==> config.mk <==
export PLATFORM = asap7
export DESIGN_NAME = mcu_spi_bridge
export DESIGN_NICKNAME = d
export VERILOG_FILES = /design/src/rtl/mcu_spi_bridge.sv
export SDC_FILE = /design/constraint.sdc
export NUM_CORES = 1
export LEC_CHECK = 0
export BUFFER_PORTS_ARGS = -buffer_cell BUFx2_ASAP7_75t_R
export CAP_MARGIN = 30
export CORE_ASPECT_RATIO = 1.4
export CORE_MARGIN = 2
export CORE_UTILIZATION = 48
export CORNER = BC
export DETAILED_ROUTE_END_ITERATION = 16
export HOLD_SLACK_MARGIN = 5.0
export PLACE_DENSITY = 0.76
export SLEW_MARGIN = 20
export SYNTH_ARGS = -nofsm -noshare
export SYNTH_HDL_FRONTEND = slang
export SYNTH_SLANG_ARGS = --single-unit
export TNS_END_PERCENT = 1
==> constraint.sdc <==
# times in ps, capacitances in fF
create_clock -name clk -period 210 [get_ports clk]
set_input_delay 21 -clock clk [delete_from_list [all_inputs] [get_ports clk]]
set_output_delay 21 -clock clk [all_outputs]
set_load 1 [all_outputs]
==> src/rtl/mcu_spi_bridge.sv <==
// mcu_spi_bridge
//   MCU-side SPI slave (mode 0, MSB first) that turns each serial frame into a single-beat
//   bus cycle on the internal MCU register bus and returns read data over MISO.
//   Frame: CMD[7:0], ADDR[ADDR_W-1:0], DATA[31:0]. CMD[7]=1 write, CMD[3:0] byte enables.
//
// Ports
//   clk, rst    system clock, synchronous active-high reset
//   spi_sck     SPI clock from MCU (asynchronous, <= clk/4)
//   spi_ss_n    SPI select, active low (asynchronous)
//   spi_mosi    SPI data in
//   spi_miso    SPI data out, 0 outside the read-data phase
//   bus_ce      bus cycle strobe
//   bus_we      byte write enables, nonzero only during a write strobe
//   bus_addr    byte address (held after the strobe until the next access or idle)
//   bus_dato    write data (held likewise)
//   bus_dati    read data from the bus mux
//   busy        high while a frame is in progress
module mcu_spi_bridge #(
    parameter int unsigned ADDR_W = 16,
    parameter int unsigned RD_LAT = 2
) (
    input  logic              clk,
    input  logic              rst,
    input  logic              spi_sck,
    input  logic              spi_ss_n,
    input  logic              spi_mosi,
    output logic              spi_miso,
    output logic              bus_ce,
    output logic [3:0]        bus_we,
    output logic [ADDR_W-1:0] bus_addr,
    output logic [31:0]       bus_dato,
    input  logic [31:0]       bus_dati,
    output logic              busy
);

    // Receive shift register needs one bit less than the widest field: the newest bit
    // comes straight from the synchronizer.
    localparam int unsigned SR_W  = (ADDR_W > 32) ? ADDR_W : 32;
    localparam int unsigned CNT_W = $clog2(SR_W + 1);

    localparam logic [CNT_W-1:0] CmdLast  = CNT_W'(7);
    localparam logic [CNT_W-1:0] AddrLast = CNT_W'(ADDR_W - 1);
    localparam logic [CNT_W-1:0] DataLast = CNT_W'(31);
    localparam logic [CNT_W-1:0] LatLast  = CNT_W'(RD_LAT);

    typedef enum logic [2:0] {
        StIdle,
        StCmd,
        StAddr,
        StRdAcc,
        StRdShift,
        StWrData,
        StWrAcc,
        StDone
    } state_e;

    state_e            state_q, state_d;
    logic [1:0]        sck_sync_q, ss_sync_q, mosi_sync_q;
    logic              sck_prev_q;
    logic [CNT_W-1:0]  cnt_q, cnt_d;
    logic [SR_W-2:0]   rx_q, rx_d;
    logic [31:0]       tx_q, tx_d;
    logic              cmd_wr_q, cmd_wr_d;
    logic [3:0]        cmd_be_q, cmd_be_d;
    logic [ADDR_W-1:0] addr_q, addr_d;
    logic [31:0]       dato_q, dato_d;

    logic              sck_s, ss_n_s, mosi_s;
    logic              sck_rise, sck_fall;
    logic [SR_W-1:0]   rx_shift;

    assign sck_s    = sck_sync_q[1];
    assign ss_n_s   = ss_sync_q[1];
    assign mosi_s   = mosi_sync_q[1];
    assign sck_rise = sck_s & ~sck_prev_q;
    assign sck_fall = ~sck_s & sck_prev_q;
    assign rx_shift = {rx_q, mosi_s};

    assign bus_addr = addr_q;
    assign bus_dato = dato_q;

    always_ff @(posedge clk) begin
        if (rst) begin
            sck_sync_q  <= 2'b00;
            ss_sync_q   <= 2'b11;  // deselected, so reset never looks like a frame start
            mosi_sync_q <= 2'b00;
            sck_prev_q  <= 1'b0;
            state_q     <= StIdle;
            cnt_q       <= '0;
            rx_q        <= '0;
            tx_q        <= '0;
            cmd_wr_q    <= 1'b0;
            cmd_be_q    <= '0;
            addr_q      <= '0;
            dato_q      <= '0;
        end else begin
            sck_sync_q  <= {sck_sync_q[0], spi_sck};
            ss_sync_q   <= {ss_sync_q[0], spi_ss_n};
            mosi_sync_q <= {mosi_sync_q[0], spi_mosi};
            sck_prev_q  <= sck_s;
            state_q     <= state_d;
            cnt_q       <= cnt_d;
            rx_q        <= rx_d;
            tx_q        <= tx_d;
            cmd_wr_q    <= cmd_wr_d;
            cmd_be_q    <= cmd_be_d;
            addr_q      <= addr_d;
            dato_q      <= dato_d;
        end
    end

    always_comb begin
        state_d  = state_q;
        cnt_d    = cnt_q;
        rx_d     = rx_q;
        tx_d     = tx_q;
        cmd_wr_d = cmd_wr_q;
        cmd_be_d = cmd_be_q;
        addr_d   = addr_q;
        dato_d   = dato_q;
        bus_ce   = 1'b0;
        bus_we   = 4'h0;
        spi_miso = 1'b0;
        busy     = 1'b1;

        unique case (state_q)
            StIdle: begin
                busy = 1'b0;
                if (!ss_n_s) begin
                    state_d = StCmd;
                end
            end
            StCmd: begin
                if (sck_rise) begin
                    rx_d = rx_shift[SR_W-2:0];
                    if (cnt_q == CmdLast) begin
                        cmd_wr_d = rx_shift[7];
                        cmd_be_d = rx_shift[3:0];
                        cnt_d    = '0;
                        state_d  = StAddr;
                    end else begin
                        cnt_d = cnt_q + CNT_W'(1);
                    end
                end
            end
            StAddr: begin
                if (sck_rise) begin
                    rx_d = rx_shift[SR_W-2:0];
                    if (cnt_q == AddrLast) begin
                        addr_d  = rx_shift[ADDR_W-1:0];
                        cnt_d   = '0;
                        state_d = cmd_wr_q ? StWrData : StRdAcc;
                    end else begin
                        cnt_d = cnt_q + CNT_W'(1);
                    end
                end
            end
            StRdAcc: begin
                // ce held for RD_LAT+1 clocks; cnt_q counts clocks here, SCK is ignored.
                bus_ce = 1'b1;
                if (cnt_q == LatLast) begin
                    tx_d    = bus_dati;
                    cnt_d   = '0;
                    state_d = StRdShift;
                end else begin
                    cnt_d = cnt_q + CNT_W'(1);
                end
            end
            StRdShift: begin
                spi_miso = tx_q[31];
                if (sck_rise) begin
                    if (cnt_q == DataLast) begin
                        cnt_d   = '0;
                        state_d = StDone;
                    end else begin
                        cnt_d = cnt_q + CNT_W'(1);
                    end
                end else if (sck_fall && (cnt_q != '0)) begin
                    // The trailing fall of the last address bit may land here; only
                    // falls after a data rise advance the shifter.
                    tx_d = {tx_q[30:0], 1'b0};
                end
            end
            StWrData: begin
                if (sck_rise) begin
                    rx_d = rx_shift[SR_W-2:0];
                    if (cnt_q == DataLast) begin
                        dato_d  = rx_shift[31:0];
                        cnt_d   = '0;
                        state_d = StWrAcc;
                    end else begin
                        cnt_d = cnt_q + CNT_W'(1);
                    end
                end
            end
            StWrAcc: begin
                bus_ce  = 1'b1;
                bus_we  = cmd_be_q;
                state_d = StDone;
            end
            StDone: begin
                busy = 1'b0;
            end
            default: begin
                state_d = StIdle;
            end
        endcase

        // Deselect ends the frame from any state; an in-flight read is dropped uncaptured.
        if ((state_q != StIdle) && ss_n_s) begin
            state_d = StIdle;
        end

        if (state_d == StIdle) begin
            cnt_d    = '0;
            rx_d     = '0;
            tx_d     = '0;
            cmd_wr_d = 1'b0;
            cmd_be_d = '0;
            addr_d   = '0;
            dato_d   = '0;
        end
    end

endmodule
# After elaboration in Yosys (flattened, before gate mapping)
# Cells that the tools add are included.
# classes
n_addsub,1
n_eq_ne,17
mux,29
bitwise_logic,4
n_reduce_logical,19
# ops
operator,n
2-to-1 mux 32 bit,3
case mux 32 bit (2 select lines),1
2-to-1 mux 6 bit,7
2-to-1 mux 3 bit,12
case mux 6 bit (4 select lines),1
case mux 3 bit (7 select lines),1
== test 3 bit (second input constant),4
inequality test 2 bit (second input constant),5
AND reduction 3 bit,3
AND reduction 4 bit,2
OR reduction 2 bit,4
adder 6 x 1 -> 6 bit (second input constant),1
== test 3 x 2 -> 1 bit (second input constant),2
== test 6 x 2 -> 1 bit (second input constant),1
== test 6 x 3 -> 1 bit (second input constant),1
== test 6 x 4 -> 1 bit (second input constant),1
== test 6 x 5 -> 1 bit (second input constant),1
zero test 3 bit,2
nonzero test 6 bit,1
2-to-1 mux 4 bit,1
nonzero test 4 bit,1
== test 3 x 1 -> 1 bit (second input constant),1
2-to-1 mux 1 bit,3
nonzero test 3 bit,1
other kinds (7),10
# totals
register_bits,132
input_bits,37
out_inout_bits,55
word_cells,82

# Logic depth before layout (Yosys ltp)
# Gate-level depths: netlist of the first run.
# depth
word_depth,7
depth_mapped,8
ltp_nobuf,5

# Worst setup path before layout of the first run
# Ideal clock, no wire load.
# synth_timing
kind,register to register
from,reg cnt_q[0]
to,"reg dato_q[14], in the netlist bus_dato[14]"
setup_ps,15.2
arrival_ps,204.5
required_time_ps,194.8
setup_slack_ps,-9.7
stages_incl_launch_ff,9
path_buffers,3
period_less_slack_ps,219.7
cell_sequence,DFFHQNx1 BUFx4f OR4x1 OR5x1 OR3x1 BUFx6f BUFx12f NAND2x1 OA211x2
# synth_via
elab_chain_len,7
elab_cells_between_ends,18
cone_classes,4 x eq/ne; 11 x mux; 3 x reduce/logical
# synth_lines
item,line_no,text
start: declaration,60,"logic [CNT_W-1:0] cnt_q, cnt_d;"
start signal: assignment,102,cnt_q <= cnt_d;
== test 6 x 5 -> 1 bit (tied with other cells),"172, 187",
"2-to-1 mux 3 bit, on equally long branches (2 in series)",n/a,
case mux 3 bit (7 select lines),126,unique case (state_q)
2-to-1 mux 3 bit,210,if ((state_q != StIdle) && ss_n_s) begin
zero test 3 bit,214,if (state_d == StIdle) begin
OR reduction 2 bit (no source line),n/a,
end signal: assignment,108,dato_q <= dato_d;
end: declaration,66,"logic [31:0] dato_q, dato_d;"
# Several ways; a longest one is shown, not always the timed one.
# A chain may end at the register's enable or synchronous reset.

# Final worst setup path of the first run
# layout_timing
from,reg cnt_q[1]
to,"reg dato_q[5], in the netlist bus_dato[5]"
# Same word-level chain as after synthesis.

==> results of run 1 <==
==> area by class of cell <==
class / instances / area (µm²)
clock buffer: 22 / 4.30
tap: 116 / 3.38
multi-input combinational: 379 / 39.0
inverter: 93 / 4.10
fill: 845 / 69.6
timing repair buffer: 194 / 16.0
clock inverter: 9 / 1.02
sequential: 132 / 38.5
==> power breakdown <==
group | leakage (nW) | switching (W) | total [W] | internal [W]
Combinational | 46.3 | 0.0000393 | 0.0000893 | 0.0000500
Sequential | 21.8 | 0.00000177 | 0.000954 | 0.000952
Clock | 4.68 | 0.000409 | 0.00101 | 0.000596
==> metrics by stage <==
| stage | worst slack (ps) | cells | hold slack (ps) | utilization (%) | cell area, µm² |
|---|---|---|---|---|---|
| 2_1_floorplan | -5.36 | 658 | 23.2 | - | 85.9 |
| 3_3_place_gp | 7.80 | 847 | 31.0 | 54.3 | 95.6 |
| 3_5_place_dp | 2.54 | 847 | 31.6 | 54.3 | 95.6 |
| 4_1_cts | -6.77 | 931 | 5.08 | 59.7 | 105 |
| 5_1_grt | -14.0 | 945 | 5.05 | 60.5 | 106 |
| 6_report | -10.7 | 945 | 7.33 | 60.5 | 106 |
==> cell usage after synthesis (all sizes together) <==
master,number
AND4,5
AOI211,1
INV,93
NOR2,14
NAND2,155
OR5,8
NAND3,2
OAI21,33
AND3,6
AO32,1
XOR2,2
MAJ,1
OR4,5
OR2,2
OA21,6
AOI21,1
AO21,2
OA31,1
AND2,4
OR3,11
BUF,54
AO22,1
OA211,118
DFFHQN,132
==> logic make-up (layout without fill, tap and decap cells) <==
kind of cell             Yosys count  after routing  share of synthesized area (%)
AO/OA/AOI/OAI                    164            164                           22.3
adder cells (fa/ha/maj)            1              1                          0.153
flip-flops                       132            132                           44.8
buffers and inverters            147            318                           10.1
AND/OR/NAND/NOR                  212            212                           22.2
XOR/XNOR                           2              2                          0.374
==> tightest hold or removal path, cell delays in order <==
cell     delay, ps
BUFx2           10
BUFx2           12
NAND2x1          8
OAI21x1          5
OA211x2         21
==> placed cells by master (no fill, tap or decap), drive strengths merged, types with 6 or more instances in the layout <==
master | synthesis | routed
AND3 | 6 | 6
BUF | 54 | 216
OA211 | 118 | 118
OR5 | 8 | 8
NOR2 | 14 | 14
OAI21 | 33 | 33
INV | 93 | 101
DFFHQN | 132 | 132
NAND2 | 155 | 155
OA21 | 6 | 6
OR3 | 11 | 11
==> metal layers <==
| layer | track usage, % | vias to the layer above |
|---|---|---|
| M3 | 13.8 | 307 |
| M6 | 0 | 0 |
| M5 | 1.96 | 0 |
| M7 | 0 | - |
| M2 | 14.7 | 3189 |
| M1 | - | 2506 |
| M4 | 2.76 | 59 |
==> registers in the layout (all words and copies together), names as in the netlist <==
name and cells:
bus_dato 32, tx_q 32, cmd_be_q 4, sck_sync_q 2
ss_sync_q 2, bus_addr 16, cmd_wr_q 1, state_q 3
rx_q 31, cnt_q 6, sck_prev_q 1, mosi_sync_q 2
==> path summary, 6_finish.rpt <==
path                                startpoint  slack [ps]              to  cells after the start
worst min-delay path              bus_dati[26]           7        tx_q[26]                      5
worst min register to register  mosi_sync_q[0]          31  mosi_sync_q[1]                      1
worst max register to register        cnt_q[1]         -11     bus_dato[5]                      6
worst max-delay path                  cnt_q[1]         -11     bus_dato[5]                      6
==> repair_timing <==
action,CTS,global route
setup buffers,5,0
resized for setup,5,8
hold buffers,49,14
hold endpoints to repair,43,15
pin swaps,1,2
setup endpoints to repair,7,41
==> impl_results.md, run 1 <==
- GRT Util Overall: 6.80%
- Total power: 0.00205 W
- CP Data Required Time: approximately 260 ps
- CP Class: reg -> reg
- Largest net degree at the start of global routing: slightly above 60
- Port bufs: between 90 and 100
- Post-layout min period: 221 ps
- Setup Skew: 6.02 ps
- Average size of a mapped cell: 0.130 µm²
- Vias: about 6000
- Final wirelength: 1.69 mm
- Worst-Skew Late Latency: around 63 ps
- CP delay by family, top: simple AND/OR/NAND/NOR gates
- Clock transition at the registers of the reported paths: 11 ps
- Seq/Total Area, Yosys: roughly 45%
- Pwr/cell area: 19300 nW/µm²
- Total gr overflow: 0
- Crit. End Element: register
- Root Buffer: BUFx4
- Drt pass-1 iters: 4
- Area delta synth->final: 23.9%
- H-tree lvl count: 4
- Leakage: 72.8 nW
- Yosys warns: 1
- Crit-path max FO: 35
- Starting Density: roughly half
- Vias in the first global route: 5840
- Die Area: 303 µm²
- Crit start category: register
- Post-synthesis register bit count: 132
- DR DRC count: 0
- RSZ-0062 raised after global routing: yes
- Total CTS buffers: 17
- Antenna diode count: 0
- Site row count: 58
- Status: finished with violations
- DR WL/cell: 1.79 µm
- Wire length on M2: 640 µm
- Slowest CP cell: DFFHQNx1
- Post-DR vias/cell: around 6.4
- Setup TNS: -107 ps
- First-pass GRT wire length: 2.76 mm
- Failing checks: negative setup slack
- Chip width: between 15 and 20 µm
- Layout cell share with drive strength beyond 1: approximately 45%
- Clk buf depth: 2
- Crit path cell chain: OR4x1 > OR5x1 > OR3x2 > BUFx24 > NAND2x1 > OA211x2
- Die Y-Extent: 19.8 µm
- Ports: 92
- Worst path max stage delay: 41 ps
- Yosys cell types: 28
- Peak supply drop: 12800 µV
- Crit path DAT: around 270 ps
- Share of Yosys cell area claimed by the top area cell type: 44.8%
- Core ar.: 176 µm²
- TritonCTS clock tree: built
- Synth Cell Area: 85.8 µm²
- Uppermost routed layer: M5
- Max_slew headroom: 80.0%
- Layout net count: 854
- Final hold violations: 0
- Starting DRT DRC Count: around 330
- Max Transition Viols Final: 0
- Period utilisation layout: 105%
- WL M4: between 100 and 150 µm
- M3 WL: 848 µm
- Clk sinks: 132
- Top post-synthesis cells by area: DFFHQNx1 (45%), OA211x2 (16%), NAND2x1 (16%)
- Yosys top cell by area: DFFHQNx1
- Routability Congestion: 0.595
- Worst setup margin: -10.7 ps
- Hold Path Class: in -> reg
- Mapped Nets: 695
- Measured slew at the worst slew-check pin: 64.0 ps
- Post-route ant nets: 0
- Dpl hpwl: 1.17 mm
- FMAX: 4530 MHz
- Mapped Cells: 658
- Buf/Inv on CP: 1
- # setup viols final: 15
- Maxcap violations: 0
Note: power is estimated with default switching activity, not from simulation.
==> run 2, diff against run 1 <==
==> constraint.sdc (replaced) <==
# times in ps, capacitances in fF
create_clock -name clk -period 210 [get_ports clk]
set_input_delay 10.5 -clock clk [delete_from_list [all_inputs] [get_ports clk]]
set_output_delay 10.5 -clock clk [all_outputs]
set_load 1 [all_outputs]
==> run 2 against run 1 <==
Against the previous run: the run now ends clean; sequential power about the same; non-clock buffer count grew 28; power is 5.1% higher; flip-flop and latch count unchanged; via count is 4.6% higher; sequential share of layout area is 0.79 points lower; clock skew fell by 2.0 ps; hold slack better by 0.21 ps; maximum frequency increased by 5.9%; largest cell class unchanged; largest power group unchanged.
==> impl_results.md, run 2 (synthesis results as in run 1) <==
- Clk buf depth: 2
- M2 usage: 15.5%
- Crit start category: register
- Largest net degree at the start of global routing: 34
- # fillers: 841
- Setup Skew: ~4.0 ps
- WL M4: about 160 µm
- RSZ-0062 raised after global routing: yes
- Total gr overflow: 0
- Measured slew at the worst slew-check pin: 92.1 ps
- GRT Util Overall: 7.25%
- Routability Congestion: 0.602
- Setup TNS: 0 ps
- Hold Path Class: in -> reg
- Dpl hpwl: 1.20 mm
- Worst-Skew Late Latency: 62 ps
- Worst setup margin: 1.49 ps
- CP Class: reg -> reg
- Register area: 38.5 µm²
- Site row count: between 50 and 60
- Status: complete, no violations
- Most common cell after layout, fill and taps aside: BUFx2
- Pwr/cell area: a little under 20000 nW/µm²
- Total CTS buffers: 17
- Fin cells: 974
- CP Data Required Time: 262 ps
- H-tree lvl count: 4
- # setup viols final: 0
- Vias in the first global route: 5988
- Leakage: 74.4 nW
- Core ar.: between 150 and 200 µm²
- Layout net count: 882
- Period utilisation layout: just under 100%
- Crit path DAT: 260 ps
- Starting DRT DRC Count: 235
- Post-layout min period: 209 ps
- M3 WL: 913 µm
- Final hold violations: 0
- M3 Use GR: between 10% and 20%
- DR WL/cell: 1.86 µm
- Layout cell share with drive strength beyond 1: 46.3%
- Die Y-Extent: 19.8 µm
- Port bufs: 91
- Area of the multi-input gates: slightly below 40 µm²
- FMAX: 4800 MHz
- Crit. End Element: register
- Area delta synth->final: 26.6%
- Drt pass-1 iters: 5
- Most Crowded Layer GR: M2
- Total power: ~0.0022 W
- First-pass GRT wire length: just under 3 mm
- DR DRC count: 0
- Clk sinks: 132
- Post-DR vias/cell: 6.51
- Commonest non-fill, non-tap cells in the layout: BUFx2 (171), NAND2x1 (154), DFFHQNx1 (132), OA211x2 (118), INVx1 (91)
- Final wirelength: 1.81 mm
- Starting Density: 48.8%
- Max Transition Viols Final: 0
- Routing usage on M4: 2.38%
- Max_slew headroom: a little under three quarters
- Place WS: 5.82 ps
- Crit-path max FO: 27
- Clock transition at the registers of the reported paths: 13 ps
- Die Area: approximately 300 µm²
- Ports: 92
- Root Buffer: BUFx4
- Wire length on M2: slightly below 700 µm
- Vias: 6342
- Post-route ant nets: 0
- Antenna diode count: 0
- TritonCTS clock tree: built
- Chip width: 15.3 µm
- Peak supply drop: about 11000 µV
- Maxcap violations: 0
- Placed cell count: around 850
[run 2: cell types whose count changed in the layout (fill, tap and decap cells not counted), sizes merged]
| cell | previous run | this run |
|---|---|---|
| INV | 101 | 102 |
| BUF | 216 | 244 |
[run 2: what timing repair did]
item                                    CTS  global route
gates resized for setup                   6             3
hold buffers                             82             0
endpoints found under the setup margin    6             8
hold endpoints to repair                 43             0
pin swaps                                 2             3
setup buffers                             1             6
gates cloned                              0             1
[run 2: critical path: stages, from the launching register on]
cell and delay (ps):
DFFHQNx1 43, BUFx3 21, BUFx3 15, OR5x1 33
AO22x2 25, BUFx6f 23, NAND2x1 11, OA211x2 21
[run 2: layout make-up]
type                    count  share of cell area, %
clock buffers              22                   4.29
clock inverters            10                   1.13
inverters                  93                   3.77
multi-input cells         379                   35.8
flip-flops and latches    132                   35.4
well taps                 116                   3.11
repair buffers            222                   16.5
[run 2: per-stage QoR]
step	area (µm²)	hold slack, ps	utilization, %
after global routing	109	6.07	61.8
after detailed placement	95.7	24.5	54.4
after CTS	108	5.83	61.4
after floorplan	85.9	12.7	-
final	109	7.54	61.8
after global placement	95.7	24.4	54.4
[run 2: report_power, final]
group          switching [W]  leakage (nW)   total, W  internal, W
logic              0.0000426          47.4  0.0000993    0.0000567
registers         0.00000177          21.7   0.000953     0.000951
clock network       0.000439          5.28    0.00110     0.000661
[run 2: path summary, 6_finish.rpt]
| kind | cells past startpoint | end | from | slack [ps] |
|---|---|---|---|---|
| setup / recovery | 7 | tx_q[24] | state_q[2] | 1 |
| hold / removal | 6 | tx_q[27] | bus_dati[27] | 8 |
| setup reg to reg | 7 | tx_q[24] | state_q[2] | 1 |
| hold reg to reg | 1 | ss_sync_q[1] | ss_sync_q[0] | 29 |
[run 2: layer usage]
metal	vias to the layer above	part of all wire [%]
M1	2563	-
M2	3365	37
M3	341	50
M4	71	8.8
M5	2	3.4
M6	0	0
M7	-	0
==> run 3, diff against run 2 <==
--- a/config.mk
+++ b/config.mk
@@ -9,11 +9,12 @@
 export CAP_MARGIN = 30
 export CORE_ASPECT_RATIO = 1.4
 export CORE_MARGIN = 2
-export CORE_UTILIZATION = 48
+export CORE_UTILIZATION = 52
 export CORNER = BC
+export CTS_CLUSTER_SIZE = 40
 export DETAILED_ROUTE_END_ITERATION = 16
 export HOLD_SLACK_MARGIN = 5.0
-export PLACE_DENSITY = 0.76
+export PLACE_DENSITY = 0.81
 export SLEW_MARGIN = 20
 export SYNTH_ARGS = -nofsm -noshare
 export SYNTH_HDL_FRONTEND = slang
==> run 3 against run 2 <==
Against the previous run: clock skew rose by 0.67 ps; non-clock buffer count fell by 8; register-to-register slack improved by 3 ps; flip-flop and latch count did not move; clock power rose by 5%; largest power group unchanged.
==> impl_results.md, run 3 (synthesis results as in run 1) <==
- Status: complete, no violations
- CP Data Required Time: 200 ps
- Fin cells: 959
- Worst reg2reg endpoint: bus_dato[12]
- FMAX: 4820 MHz
- Root Buffer: BUFx4
- Ports: between 90 and 100
- Setup TNS: 0 ps
- TritonCTS clock tree: built
- Maxcap violations: 0
- Crit-path max FO: 18
- Pwr/cell area: roughly 20000 nW/µm²
- Area delta synth->final: 25.8%
- Port bufs: a little over 90
- DR WL/cell: 1.84 µm
- Die Area: 285 µm²
- Worst Hold End: tx_q[26]
- Period utilisation layout: 98.8%
- Leakage: around 73 nW
- Drt pass-1 iters: 4
- Setup Skew: approximately 4.7 ps
- Switching share of power: just over 20%
- Most common cell after layout, fill and taps aside: BUFx2
- First-pass GRT wire length: 2.94 mm
- # setup viols final: 0
- Share of power burned in the clock network: 52.3%
- Layout cell share with drive strength beyond 1: 45.7%
- Total gr overflow: 0
- Worst path max stage delay: 42 ps
- Antenna diode count: 0
- Crit start category: register
- RR Startpoint: cnt_q[0]
- Post-route ant nets: 0
- Crit path cell chain: INVx2 > OR3x2 > BUFx12f > NOR2x2 > BUFx3
- Crit path DAT: 197 ps
- Slowest CP cell: DFFHQNx1
- Measured slew at the worst slew-check pin: 71.1 ps
- Clk buf depth: 2
- Internal power: 0.00175 W
- WL M4: approximately 180 µm
- Final hold violations: 0
- Starting Density: ~54%
- Site row count: 55
- Total CTS buffers: 17
- Layout Utilization: 67.3%
- GRT Util Overall: roughly 7.7%
- Sequential share of power: ~43%
- CP Depth: 5
- Peak supply drop: about 12000 µV
- Largest net degree at the start of global routing: 56
- Chip width: 14.9 µm
- CP delay by family, top: buffers and inverters
- # fillers: 749
- Commonest non-fill, non-tap cells in the layout: BUFx2 (174), NAND2x1 (154), DFFHQNx1 (131), OA211x2 (118), INVx1 (92)
- Die Y-Extent: approximately 19 µm
- CP Class: reg -> out
- M3 WL: 912 µm
- Max Transition Viols Final: 0
- Starting DRT DRC Count: 288
- Worst-Skew Late Latency: about 63 ps
- H-tree lvl count: 4
- RSZ-0062 raised after global routing: yes
- Wire length on M2: 628 µm
- Post-layout min period: 208 ps
- Buf/Inv on CP: 3
- Hold_sp: bus_dati[26]
- Max_slew headroom: 77.8%
- Comb pwr share: 4.4%
- Core ar.: 160 µm²
- Final wirelength: around 1.8 mm
- Hold Path Class: in -> reg
- Post-DR vias/cell: 6.54
- Vias: around 6300
- DR DRC count: 0
- Worst Hold Depth: 6
- Clk sinks: 132
- Flop2flop setup slack: about 4.4 ps
- Reg2Reg Depth: 6
- Sw power: about 0.00045 W
- Vias in the first global route: 6039
- Dpl hpwl: 1.19 mm
- Placed cell count: 843
- Clock transition at the registers of the reported paths: 12 ps
- Crit. End Element: output pin
- Routability Congestion: 0.618
- Layout net count: 874
-- run 3: power by group through the flow --
stage	combinational, W	sequential, W	clock, W
after CTS	0.0000962	0.000954	0.00116
after global routing	0.000102	0.000953	0.00120
after detailed placement	0.0000629	0.000983	0
after global placement	0.0000622	0.000983	0
final	0.0000976	0.000954	0.00115
after floorplan	0.0000421	0.000983	0
-- run 3: routing by layer --
layer	part of all wire, %	GRT usage [%]	vias to the layer above
M7	0	0.0801	-
M2	36	15.8	3294
M3	52	16.0	365
M4	10	3.47	69
M6	0	0.0210	0
M1	-	-	2546
M5	2.7	1.90	0
-- run 3: worst max-delay path by stage --
stage	start	slack, ps	endpoint
floorplan	cnt_q[4]	-5	bus_dato[14]
global placement	cnt_q[0]	9	state_q[1]
detailed placement	state_q[1]	6	tx_q[9]
CTS	state_q[0]	-2	spi_miso
global route	state_q[0]	-4	spi_miso
finish	state_q[0]	2	spi_miso
-- run 3: cell type report --
type                            count  area, µm²  area share (%)
Clock buffer                       25       5.41            5.01
Clock inverter                      6      0.787           0.729
Inverter                           93       4.08            3.78
Multi-Input combinational cell    379       38.9            36.0
Sequential cell                   132       38.5            35.7
Tap cell                          110       3.21            2.97
Timing Repair Buffer              214       17.1            15.8
-- run 3: what timing repair did --
action / in CTS / in global routing
hold buffers: 82 / 0
setup endpoints to repair: 6 / 6
hold endpoints to repair: 43 / 0
setup buffers: 1 / 2
resized for setup: 8 / 2
pin swaps: 1 / 2
-- run 3: stage by stage --
| step | total power (W) | worst slack, ps | hold slack, ps | area (µm²) |
|---|---|---|---|---|
| 6_report | 0.00221 | 2.49 | 6.52 | 108 |
| 5_1_grt | 0.00225 | -3.56 | 5.02 | 108 |
| 4_1_cts | 0.00222 | -1.66 | 5.95 | 108 |
| 3_5_place_dp | 0.00105 | 6.49 | 24.8 | 95.1 |
| 3_3_place_gp | 0.00105 | 8.55 | 24.3 | 95.1 |
| 2_1_floorplan | 0.00103 | -5.36 | 12.7 | 85.9 |
-- run 3: tightest hold or removal path: cells and delay by family --
family | cells | cell delay (ps)
buffers and inverters | 3 | 35
AOI/OAI and AO/OA | 2 | 26
and+or+nand+nor | 1 | 8
